## config.mk

```make
export PLATFORM = ihp-sg13g2
export DESIGN_NAME = fpga_plb_cfg
export DESIGN_NICKNAME = d
export VERILOG_FILES = /design/src/rtl/fpga_plb_cfg.sv
export SDC_FILE = /design/constraint.sdc
export NUM_CORES = 1
export LEC_CHECK = 0
export BUFFER_PORTS_ARGS = -buffer_cell sg13g2_buf_2
export CORE_ASPECT_RATIO = 0.9
export CORE_UTILIZATION = 35
export DETAILED_ROUTE_END_ITERATION = 7
export GPL_ROUTABILITY_DRIVEN = 0
export HOLD_SLACK_MARGIN = 0.05
export PLACE_DENSITY = 0.5
export RECOVER_POWER = 25
export SLEW_MARGIN = 20
export SYNTH_ARGS = -nofsm -noshare
export SYNTH_HDL_FRONTEND = slang
export SYNTH_SLANG_ARGS = --single-unit
```

## constraint.sdc

```tcl
create_clock -name clk_i -period 2.4 [get_ports clk_i]
set_clock_uncertainty 0.15 [all_clocks]
set_input_delay 0.48 -clock clk_i [delete_from_list [all_inputs] [get_ports clk_i]]
set_output_delay 0.48 -clock clk_i [all_outputs]
set_load 0.05 [all_outputs]
```

## src/rtl/fpga_plb_cfg.sv

```systemverilog
// fpga_plb_cfg -- programmable logic block with a streamed configuration loader.
//
// N_LC logic cells. Each cell has a K-input LUT, an optional registered
// output and a ripple carry chain. Configuration words arrive through a
// valid/ready loader. The loader fills a shadow copy of the configuration
// while the logic keeps running on the active copy. All cells then switch
// to the new configuration in one cycle.
//
// Optional feature: define FPGA_PLB_CFG_PARITY_EN to check even parity on
// every accepted word. A frame with any bad word is loaded but not committed.
// cfg_err_o reports the error. Without the macro, cfg_parity_i is ignored and
// cfg_err_o is held at 0.
//
// Ports:
//   clk_i         clock
//   reset_ni      asynchronous active-low reset
//   cfg_start_i   begin or restart a configuration frame
//   cfg_valid_i   config word valid
//   cfg_ready_o   loader accepting words (high only in LOAD)
//   cfg_data_i    config word: [2**K-1:0] table, [2**K] SYNC, [2**K+1] CARRY
//   cfg_parity_i  even parity over cfg_data_i (optional feature only)
//   cfg_done_o    one-cycle pulse while the commit happens
//   cfg_err_o     sticky frame parity error (optional feature only)
//   fcin_i        carry into cell 0
//   fcout_o       carry out of cell N_LC-1
//   dffe_i        flip-flop enable shared by all cells
//   lut_i         cell n LUT inputs at [n*K +: K]
//   plb_lcs_o     cell outputs
module fpga_plb_cfg #(
    parameter int N_LC = 8,
    parameter int K    = 4,
    parameter int CW   = 2**K + 2
) (
    input  logic              clk_i,
    input  logic              reset_ni,
    input  logic              cfg_start_i,
    input  logic              cfg_valid_i,
    output logic              cfg_ready_o,
    input  logic [CW-1:0]     cfg_data_i,
    input  logic              cfg_parity_i,
    output logic              cfg_done_o,
    output logic              cfg_err_o,
    input  logic              fcin_i,
    output logic              fcout_o,
    input  logic              dffe_i,
    input  logic [N_LC*K-1:0] lut_i,
    output logic [N_LC-1:0]   plb_lcs_o
);

    localparam int TW    = 2**K;
    localparam int CNT_W = (N_LC > 1) ? $clog2(N_LC) : 1;
    localparam logic [CNT_W-1:0] LAST_IDX = CNT_W'(N_LC - 1);

    typedef enum logic [1:0] {IDLE, LOAD, COMMIT} state_t;

    state_t           state_reg;
    logic [CNT_W-1:0] cnt_reg;
    logic             ready_reg;
    logic             done_reg;
    logic             err_reg;
    logic [CW-1:0]    shadow_reg [N_LC];
    logic [CW-1:0]    active_reg [N_LC];
    logic             ff_reg     [N_LC];
    logic [N_LC-1:0]  comb_bits;
    logic             word_bad;
    logic             take_word;

`ifdef FPGA_PLB_CFG_PARITY_EN
    assign word_bad = ^{cfg_data_i, cfg_parity_i};
`else
    logic unused_parity;
    assign unused_parity = cfg_parity_i;
    assign word_bad      = 1'b0;
`endif

    // A restart takes priority over a word offered in the same cycle.
    assign take_word   = ready_reg & cfg_valid_i & ~cfg_start_i;
    assign cfg_ready_o = ready_reg;
    assign cfg_done_o  = done_reg;
    assign cfg_err_o   = err_reg;

    // Loader FSM. done_reg is high exactly during COMMIT when the frame was
    // clean, and it also gates the shadow-to-active copy.
    always_ff @(posedge clk_i or negedge reset_ni) begin
        if (!reset_ni) begin
            state_reg <= IDLE;
            cnt_reg   <= '0;
            ready_reg <= 1'b0;
            done_reg  <= 1'b0;
            err_reg   <= 1'b0;
        end else begin
            done_reg <= 1'b0;
            case (state_reg)
                IDLE: begin
                    if (cfg_start_i) begin
                        state_reg <= LOAD;
                        cnt_reg   <= '0;
                        ready_reg <= 1'b1;
                        err_reg   <= 1'b0;
                    end
                end
                LOAD: begin
                    if (cfg_start_i) begin
                        cnt_reg <= '0;
                        err_reg <= 1'b0;
                    end else if (take_word) begin
                        if (word_bad) begin
                            err_reg <= 1'b1;
                        end
                        if (cnt_reg == LAST_IDX) begin
                            state_reg <= COMMIT;
                            ready_reg <= 1'b0;
                            cnt_reg   <= '0;
                            done_reg  <= ~(err_reg | word_bad);
                        end else begin
                            cnt_reg <= cnt_reg + 1'b1;
                        end
                    end
                end
                default: begin
                    state_reg <= IDLE;
                end
            endcase
        end
    end

    // Carry chain and LUT lookups. A sequential walk avoids a vector that
    // depends on its own lower bits.
    always_comb begin
        logic            c;
        logic [K-1:0]    in_v;
        logic [K-1:0]    addr;
        logic [TW-1:0]   tbl;
        c         = fcin_i;
        comb_bits = '0;
        in_v      = '0;
        addr      = '0;
        tbl       = '0;
        for (int n = 0; n < N_LC; n++) begin
            in_v = lut_i[n*K +: K];
            tbl  = active_reg[n][TW-1:0];
            if (active_reg[n][TW+1]) begin
                // Carry mode: the top LUT input is replaced by carry-in so the
                // table can form the sum bit.
                addr         = {c, in_v[K-2:0]};
                comb_bits[n] = tbl[addr];
                c            = (in_v[0] & in_v[1]) | (c & (in_v[0] ^ in_v[1]));
            end else begin
                addr         = in_v;
                comb_bits[n] = tbl[addr];
            end
        end
        fcout_o = c;
    end

    for (genvar gi = 0; gi < N_LC; gi++) begin : g_cell
        always_ff @(posedge clk_i or negedge reset_ni) begin
            if (!reset_ni) begin
                shadow_reg[gi] <= '0;
                active_reg[gi] <= '0;
                ff_reg[gi]     <= 1'b0;
            end else begin
                if (take_word && (cnt_reg == CNT_W'(gi))) begin
                    shadow_reg[gi] <= cfg_data_i;
                end
                if (done_reg) begin
                    active_reg[gi] <= shadow_reg[gi];
                end
                // The cell flip-flop is independent of the loader, so its
                // contents survive a commit.
                if (dffe_i) begin
                    ff_reg[gi] <= comb_bits[gi];
                end
            end
        end

        assign plb_lcs_o[gi] = active_reg[gi][TW] ? ff_reg[gi] : comb_bits[gi];
    end

endmodule

```

==> results.sh, run 1 <==
export IMPL_outcome="complete, but fails checks"
export IMPL_violations="negative setup slack"
export IMPL_cts_hold_buf=0
export IMPL_hold_class="flop to flop"
export IMPL_powerDensity_nw_per_um2=444
export IMPL_r2r_start="active_reg[143]"
export IMPL_io_pins=69
export IMPL_synthTopCellsByArea="dfrbpq_1 62%, mux2_1 23%, mux4_1 5.9%"
export IMPL_pwr_share_seq=0.611
export IMPL_rows=65
export IMPL_die_area_um2=87500
export IMPL_detail_route_wl_per_cell_um=42.0
export IMPL_hold_end="ff_reg[0]"
export IMPL_grt_pass1_wl_mm=66.3
export IMPL_p_sw_frac=0.151
export IMPL_antennaDiodeCount=0
export IMPL_routed_wl_mm=45.2
export IMPL_syn_inst=872
export IMPL_critPathMaxFanout=3
export IMPL_critPathKind="input port to output pin"
export IMPL_power_leakage_nw=2710
export IMPL_cts_tree="built"
export IMPL_hpwlAfterDp_mm=32.2
export IMPL_core_area_um2=67500
export IMPL_clkPwrFrac=0.343
export IMPL_final_layout_size_suffix_gt1_frac=0.140
export IMPL_reg2reg_depth=11
export IMPL_ys_ff_latch=303
export IMPL_r2r_end="ff_reg[2]"
export IMPL_cts_buffers=47
export IMPL_ys_types=28
export IMPL_antenna_found_initial=0
export IMPL_irDropWorstVdd_mv=5.43
export IMPL_ys_flop_type="dfrbpq_1"
export IMPL_area_delta_synth_final_pct=14.9
export IMPL_yosysMostFrequentCell="mux2_1"
export IMPL_hold_depth=2
export IMPL_drtPass1Iterations=4
export IMPL_fin_ws_ns=-0.248
export IMPL_yosysTopAreaCell="dfrbpq_1"
export IMPL_syn_cell_area_um2=23800
export IMPL_drv_slew=0
export IMPL_clk_latency_ns=0.31
export IMPL_gr_total_overflow=0
export IMPL_min_period_ns=2.65
export IMPL_cts_root_buffer="buf_8"
export IMPL_drc=0
export IMPL_gr_usage_all_layers=0.0677
export IMPL_finalSetupViolCount=5
export IMPL_intPower_mw=10.3
export IMPL_vias=7204
export IMPL_antenna_left=0
export IMPL_avgSynthCellArea_um2=27.3
export IMPL_die_x_um=310
export IMPL_clock_sinks=303
export IMPL_die_y_um=282
export IMPL_drv_fanout=0
export IMPL_grt_max_degree=9
export IMPL_cp_start_kind="input port"
export IMPL_p_comb_frac=0.046
export IMPL_path_clk_slew_ns=0.03
export IMPL_worst_slew_pin_slew_ns=0.404
export IMPL_slew_limit_headroom=0.839
export IMPL_critPathArrivalTime_ns=2.02
export IMPL_ys_seq_area_frac=0.624
export IMPL_hold_slack_ns=0.139
export IMPL_r2r_setup_slack_ns=0.62
export IMPL_min_delay_start="ff_reg[0]"
export IMPL_finish_utilization=0.405
export IMPL_maxCapViolCount=0
export IMPL_yosysWarnings=1
export IMPL_cts_htree_levels=3
export IMPL_crit_required_ns=1.77
export IMPL_initial_core_util=0.353
export IMPL_synth_top_cell_area_share=0.624
export IMPL_viasPerCell=6.70
export IMPL_cts_path_max_buffers=3
export IMPL_power_switching_mw=1.84
export IMPL_finalCritPeriodShare=1.10
export IMPL_first_global_vias=8215
export IMPL_final_hold_violation_count=0
export IMPL_synth_nets=929
export IMPL_fmax_ghz=0.378
export IMPL_setup_worst_path_end_class="output pin"
export IMPL_drt_iter0_markers=191
export IMPL_fillers=3828
export IMPL_ys_top_cells_by_count="308 x mux2_1, 303 x dfrbpq_1, 78 x buf_1, 37 x mux4_1, 20 x a21oi_1"
export IMPL_n_tap_cell=0
export IMPL_port_buffers=66
export IMPL_rsz0062_at_grt="true"
export IMPL_dp_slack_ns=-0.344
export IMPL_nets=1131
[worst max path at each step]
stage | cells past startpoint | slack (ns) | end | start
final | 12 | -0.25 | plb_lcs_o[7] | lut_i[4]
after global routing | 11 | -0.42 | plb_lcs_o[7] | active_reg[125]
after CTS | 11 | -0.30 | plb_lcs_o[7] | active_reg[125]
after detailed placement | 12 | -0.34 | plb_lcs_o[7] | fcin_i
after global placement | 12 | -0.33 | plb_lcs_o[7] | fcin_i
after floorplan | 8 | -0.21 | plb_lcs_o[7] | lut_i[1]
[timing repair]
item,CTS,global route
setup buffers,12,3
endpoints found under the setup margin,7,7
pin swaps,7,3
gates resized for setup,29,6
cloned,0,0
[power by group through the flow]
stage                     logic (mW)  registers, mW  clock network [mW]
final                          0.559           7.43                4.17
after global routing           0.613           7.46                4.38
after CTS                      0.574           7.43                4.20
after detailed placement       0.555           7.49                   0
after global placement         0.555           7.48                   0
after floorplan                0.342           7.44                   0
[final cells by class]
| class | instances | area, µm² | area share |
|---|---|---|---|
| Tie cell | 1 | 7.26 | 0.000265 |
| Inverter | 11 | 59.9 | 0.00219 |
| Timing Repair Buffer | 233 | 2100 | 0.0769 |
| Clock inverter | 1 | 5.44 | 0.000199 |
| Multi-Input combinational cell | 477 | 8300 | 0.303 |
| Sequential cell | 303 | 14900 | 0.543 |
| Clock buffer | 49 | 2030 | 0.0741 |
[critical path, cell delays in order]
cell and delay (ns):
buf_2 0.06, and3_1 0.13, a221oi_1 0.05, buf_2 0.12, buf_8 0.09, nor4_2 0.17
o21ai_1 0.11, a22oi_1 0.16, buf_2 0.14, mux2_2 0.18, a221oi_1 0.15, buf_4 0.17
[cells in the final DEF, fill, tap and decap left out, drive strengths merged, types with 2 or more instances in the layout]
cell    instances
mux2          309
dfrbpq        303
buf           282
mux4           37
a21oi          20
nor2b          13
nand2          13
inv            12
nor2           12
nand2b         11
o21ai          11
nor3           11
a22oi           8
and2            8
a21o            4
and3            4
nand3b          4
a221oi          3
nand3           3
and4            2
[cell families (layout without fill, tap and decap cells)]
| logic type | after synthesis | count (layout) | share of synthesized area |
|---|---|---|---|
| buffers and inverters | 91 | 294 | 0.0288 |
| DFF | 303 | 303 | 0.624 |
| AOI/OAI and AO/OA | 46 | 46 | 0.0194 |
| muxes | 346 | 346 | 0.295 |
| and+or+nand+nor | 85 | 85 | 0.0330 |
| other | 1 | 1 | 0.000305 |
[per-stage QoR]
| stage | area, µm² | instances | TNS, ns | total power [mW] |
|---|---|---|---|---|
| 5_1_grt | 27400 | 1075 | -1.45 | 12.4 |
| 3_3_place_gp | 25000 | 1016 | -1.01 | 8.04 |
| 3_5_place_dp | 25000 | 1016 | -1.03 | 8.04 |
| 6_report | 27400 | 1075 | -0.566 | 12.2 |
| 2_1_floorplan | 23800 | 872 | -0.211 | 7.78 |
| 4_1_cts | 27400 | 1074 | -0.701 | 12.2 |
[routing by layer]
| metal | share of wire | wire length [µm] | up-vias | global-route usage |
|---|---|---|---|---|
| Metal5 | 0 | 0 | - | 0 |
| Metal4 | 0.0055 | 247 | 0 | 0 |
| Metal3 | 0.52 | 23700 | 25 | 0.128 |
| Metal2 | 0.47 | 21300 | 3354 | 0.143 |
| Metal1 | - | - | 3825 | - |
(Power assumes the default switching activity.)
==> run 2, diff against run 1 <==
MAX_ROUTING_LAYER = Metal4   (was default)
==> results.sh, run 2 (same netlist as run 1, synthesis figures left out) <==
export IMPL_fin_cells=1075
export IMPL_port_buffers=66
export IMPL_drc=0
export IMPL_metal2_usage=0.144
export IMPL_area_delta_synth_final_pct=14.9
export IMPL_irDropWorstVdd_mv=5.45
export IMPL_clock_sinks=303
export IMPL_powerDensity_nw_per_um2=444
export IMPL_clk_latency_ns=0.31
export IMPL_final_hold_violation_count=0
export IMPL_antenna_left=0
export IMPL_finalSetupViolCount=5
export IMPL_use_metal4=0
export IMPL_power_leakage_nw=2710
export IMPL_core_area_um2=67500
export IMPL_nets=1131
export IMPL_die_area_um2=87500
export IMPL_final_layout_size_suffix_gt1_frac=0.140
export IMPL_cts_path_max_buffers=3
export IMPL_violations="negative setup slack"
export IMPL_gr_usage_all_layers=0.0937
export IMPL_final_common_cell="mux2_1"
export IMPL_layout_common_cells="308 x mux2_1, 299 x dfrbpq_1, 143 x buf_1"
export IMPL_grt_max_degree=9
export IMPL_gr_total_overflow=0
export IMPL_fillers=3828
export IMPL_crit_required_ns=1.77
export IMPL_critPathArrivalTime_ns=2.01
export IMPL_cts_root_buffer="buf_8"
export IMPL_cts_tree="built"
export IMPL_critPathMaxFanout=3
export IMPL_outcome="complete, but fails checks"
export IMPL_fin_ws_ns=-0.243
export IMPL_maxCapViolCount=0
export IMPL_drv_slew=0
export IMPL_routed_wl_mm=45.2
export IMPL_cts_buffers=47
export IMPL_hold_class="flop to flop"
export IMPL_cts_htree_levels=3
export IMPL_antennaDiodeCount=0
export IMPL_p_total_mw=12.1
export IMPL_die_y_um=282
export IMPL_worst_slew_pin_slew_ns=0.412
export IMPL_cp_start_kind="input port"
export IMPL_drv_fanout=0
export IMPL_grt_pass1_wl_mm=66.4
export IMPL_die_x_um=310
export IMPL_slew_limit_headroom=0.836
export IMPL_hold_slack_ns=0.137
export IMPL_antenna_found_initial=0
export IMPL_detail_route_wl_per_cell_um=42.0
export IMPL_vias=7230
export IMPL_grt_busiest_layer="Metal2"
export IMPL_setup_worst_path_end_class="output pin"
export IMPL_min_period_ns=2.64
export IMPL_io_pins=69
export IMPL_n_tap_cell=0
export IMPL_use_metal3=0.128
export IMPL_rows=65
export IMPL_dp_cells=1016
export IMPL_fmax_ghz=0.378
export IMPL_hpwlAfterDp_mm=32.2
export IMPL_drtPass1Iterations=4
export IMPL_path_clk_slew_ns=0.02
export IMPL_initial_core_util=0.353
export IMPL_first_global_vias=8234
export IMPL_critPathKind="input port to output pin"
export IMPL_viasPerCell=6.73
export IMPL_finalCritPeriodShare=1.10
export IMPL_rsz0062_at_grt="true"
export IMPL_drt_iter0_markers=253
## run 2: metal layers
layer | wire length (µm) | share of wire
Metal2 | 21200 | 0.47
Metal3 | 23700 | 0.52
Metal4 | 216 | 0.0048
Metal5 | 0 | 0
## run 2: what timing repair did
| item | in CTS | in global routing |
|---|---|---|
| setup buffers | 12 | 3 |
| endpoints found under the setup margin | 7 | 7 |
| pin swaps | 7 | 3 |
| hold buffers | 0 | 0 |
| resized for setup | 29 | 6 |
## run 2: critical path: stages
cell	delay, ns
buf_2	0.06
and3_1	0.13
a221oi_1	0.04
buf_2	0.12
buf_8	0.09
nor4_2	0.17
o21ai_1	0.11
a22oi_1	0.16
buf_2	0.14
mux2_2	0.18
a221oi_1	0.15
buf_4	0.17
## run 2: worst paths after layout
check                                start              to  slack [ns]  cells past startpoint
max                               lut_i[4]    plb_lcs_o[7]       -0.24                     12
max in group asynchronous         reset_ni  active_reg[83]        0.98                      4
min reg2reg                      ff_reg[0]       ff_reg[0]        0.14                      2
min in group asynchronous         reset_ni  active_reg[78]        0.54                      2
min                              ff_reg[0]       ff_reg[0]        0.14                      2
max reg2reg                active_reg[143]       ff_reg[2]        0.63                     11
## run 2: through the flow
stage	setup TNS [ns]	utilization	setup slack [ns]	instance area (µm²)
2_1_floorplan	-0.211	-	-0.211	23800
3_3_place_gp	-1.01	0.371	-0.333	25000
3_5_place_dp	-1.03	0.371	-0.344	25000
4_1_cts	-0.701	0.406	-0.305	27400
5_1_grt	-1.44	0.405	-0.422	27400
6_report	-0.538	0.405	-0.243	27400
## run 2: area by class of cell
class	instances	area [µm²]	area share
clock buffers	49	2030	0.0741
clock inverters	1	5.44	0.000199
inverters	11	59.9	0.00219
multi-input cells	477	8300	0.303
flip-flops and latches	303	14900	0.543
tie cells	1	7.26	0.000265
repair buffers	233	2100	0.0769
## run 2: power breakdown
part	switching (mW)	total, mW	internal, mW
sequential	0.122	7.43	7.31
combinational	0.241	0.559	0.317
clock	1.47	4.16	2.69
==> run 3, diff against run 2 <==
CORE_ASPECT_RATIO = default   (was 0.9)
==> results.sh, run 3 (same netlist as run 1, synthesis figures left out) <==
export IMPL_outcome="complete, but fails checks"
export IMPL_violations="negative setup slack"
export IMPL_vias=7167
export IMPL_die_x_um=296
export IMPL_routed_wl_mm=44.8
export IMPL_hpwlAfterDp_mm=31.7
export IMPL_crit_required_ns=1.77
export IMPL_grt_pass1_wl_mm=65.8
export IMPL_path_clk_slew_ns=0.03
export IMPL_antenna_found_initial=0
export IMPL_grt_max_degree=9
export IMPL_p_total_mw=12.1
export IMPL_setup_tns_ns=-0.798
export IMPL_cp_slowest_cell="mux2_2"
export IMPL_cp_depth=12
export IMPL_cp_buffers_inverters=5
export IMPL_maxCapViolCount=0
export IMPL_irDropWorstVdd_mv=4.15
export IMPL_powerDensity_nw_per_um2=444
export IMPL_finalCritPeriodShare=1.07
export IMPL_viasPerCell=6.70
export IMPL_hold_slack_ns=0.109
export IMPL_cts_root_buffer="buf_8"
export IMPL_final_hold_violation_count=0
export IMPL_power_leakage_nw=2670
export IMPL_cts_htree_levels=3
export IMPL_die_y_um=296
export IMPL_drc=0
export IMPL_drv_slew=0
export IMPL_r2r_setup_slack_ns=0.60
export IMPL_gr_usage_all_layers=0.0924
export IMPL_nets=1126
export IMPL_stdcell_area_um2=27300
export IMPL_first_global_vias=8308
export IMPL_area_delta_synth_final_pct=14.7
export IMPL_drv_fanout=0
export IMPL_fin_ws_ns=-0.179
export IMPL_path_cells="buf_16 > a21o_1 > a221oi_1 > buf_2 > buf_8 > nor4_2 > o21ai_1 > a22oi_1 > buf_8 > mux2_2 > a221oi_1 > buf_4"
export IMPL_port_buffers=66
export IMPL_drtPass1Iterations=4
export IMPL_initial_core_util=0.356
export IMPL_cp_start_kind="input port"
export IMPL_cpLargestDelayFamily="compound AO/OA/AOI/OAI gates"
export IMPL_core_area_um2=66900
export IMPL_hold_depth=1
export IMPL_cts_tree="built"
export IMPL_drt_iter0_markers=249
export IMPL_finalSetupViolCount=7
export IMPL_rsz0062_at_grt="true"
export IMPL_hold_class="flop to flop"
export IMPL_detail_route_wl_per_cell_um=41.8
export IMPL_setup_worst_path_end_class="output pin"
export IMPL_clock_sinks=303
export IMPL_critPathMaxFanout=4
export IMPL_rows=68
export IMPL_cts_buffers=47
export IMPL_reg2reg_depth=12
export IMPL_antenna_left=0
export IMPL_slew_limit_headroom=0.854
export IMPL_clk_latency_ns=0.31
export IMPL_cts_path_max_buffers=3
export IMPL_critPathKind="input port to output pin"
export IMPL_fmax_ghz=0.388
export IMPL_n_tap_cell=0
export IMPL_final_layout_size_suffix_gt1_frac=0.141
export IMPL_fin_cells=1070
export IMPL_dpl_cell_area_um2=25000
export IMPL_antennaDiodeCount=0
export IMPL_critPathArrivalTime_ns=1.95
export IMPL_die_area_um2=87500
export IMPL_worst_slew_pin_slew_ns=0.366
export IMPL_gr_total_overflow=0
export IMPL_final_common_cell="mux2_1"
export IMPL_min_period_ns=2.58
export IMPL_layout_common_cells="307 x mux2_1, 302 x dfrbpq_1, 134 x buf_1"
export IMPL_dp_cells=1012
export IMPL_io_pins=69
export IMPL_cp_slowest_stage_delay_ns=0.18
[run 3: worst paths after layout]
check / startpoint / to
worst max-delay path: lut_i[1] / plb_lcs_o[7]
worst min register to register: state_reg[1] / state_reg[0]
worst max register to register: active_reg[125] / ff_reg[0]
worst min-delay path: state_reg[1] / state_reg[0]
min in group asynchronous: reset_ni / active_reg[24]
max in group asynchronous: reset_ni / active_reg[137]
[run 3: per-layer routing]
metal   track usage  wire, µm
Metal2        0.147     22200
Metal3        0.122     22400
Metal4            0       200
Metal5            -         0
[run 3: layout make-up]
| cell class | count | area, µm² |
|---|---|---|
| Inverter | 11 | 59.9 |
| Clock buffer | 49 | 2030 |
| Sequential cell | 303 | 14800 |
| Clock inverter | 1 | 5.44 |
| Fill cell | 3821 | 39600 |
| Multi-Input combinational cell | 477 | 8290 |
| Tie cell | 1 | 7.26 |
| Timing Repair Buffer | 228 | 2080 |
[run 3: stage by stage]
stage / worst slack [ns] / utilization
floorplan: -0.211 / -
global placement: -0.353 / 0.374
detailed placement: -0.351 / 0.374
CTS: -0.332 / 0.407
global route: -0.409 / 0.408
finish: -0.179 / 0.408
[run 3: repair_timing]
| action | 4_1_cts | 5_1_grt |
|---|---|---|
| pin swaps | 7 | 9 |
| hold buffers | 0 | 0 |
| gates resized for setup | 19 | 13 |
| cloned | 0 | 0 |
| endpoints found under the setup margin | 7 | 7 |
| setup buffers | 5 | 4 |
[run 3: power by group]
part	switching [mW]	total [mW]	internal (mW)
clock network	1.45	4.14	2.69
registers	0.118	7.43	7.31
logic	0.245	0.563	0.319
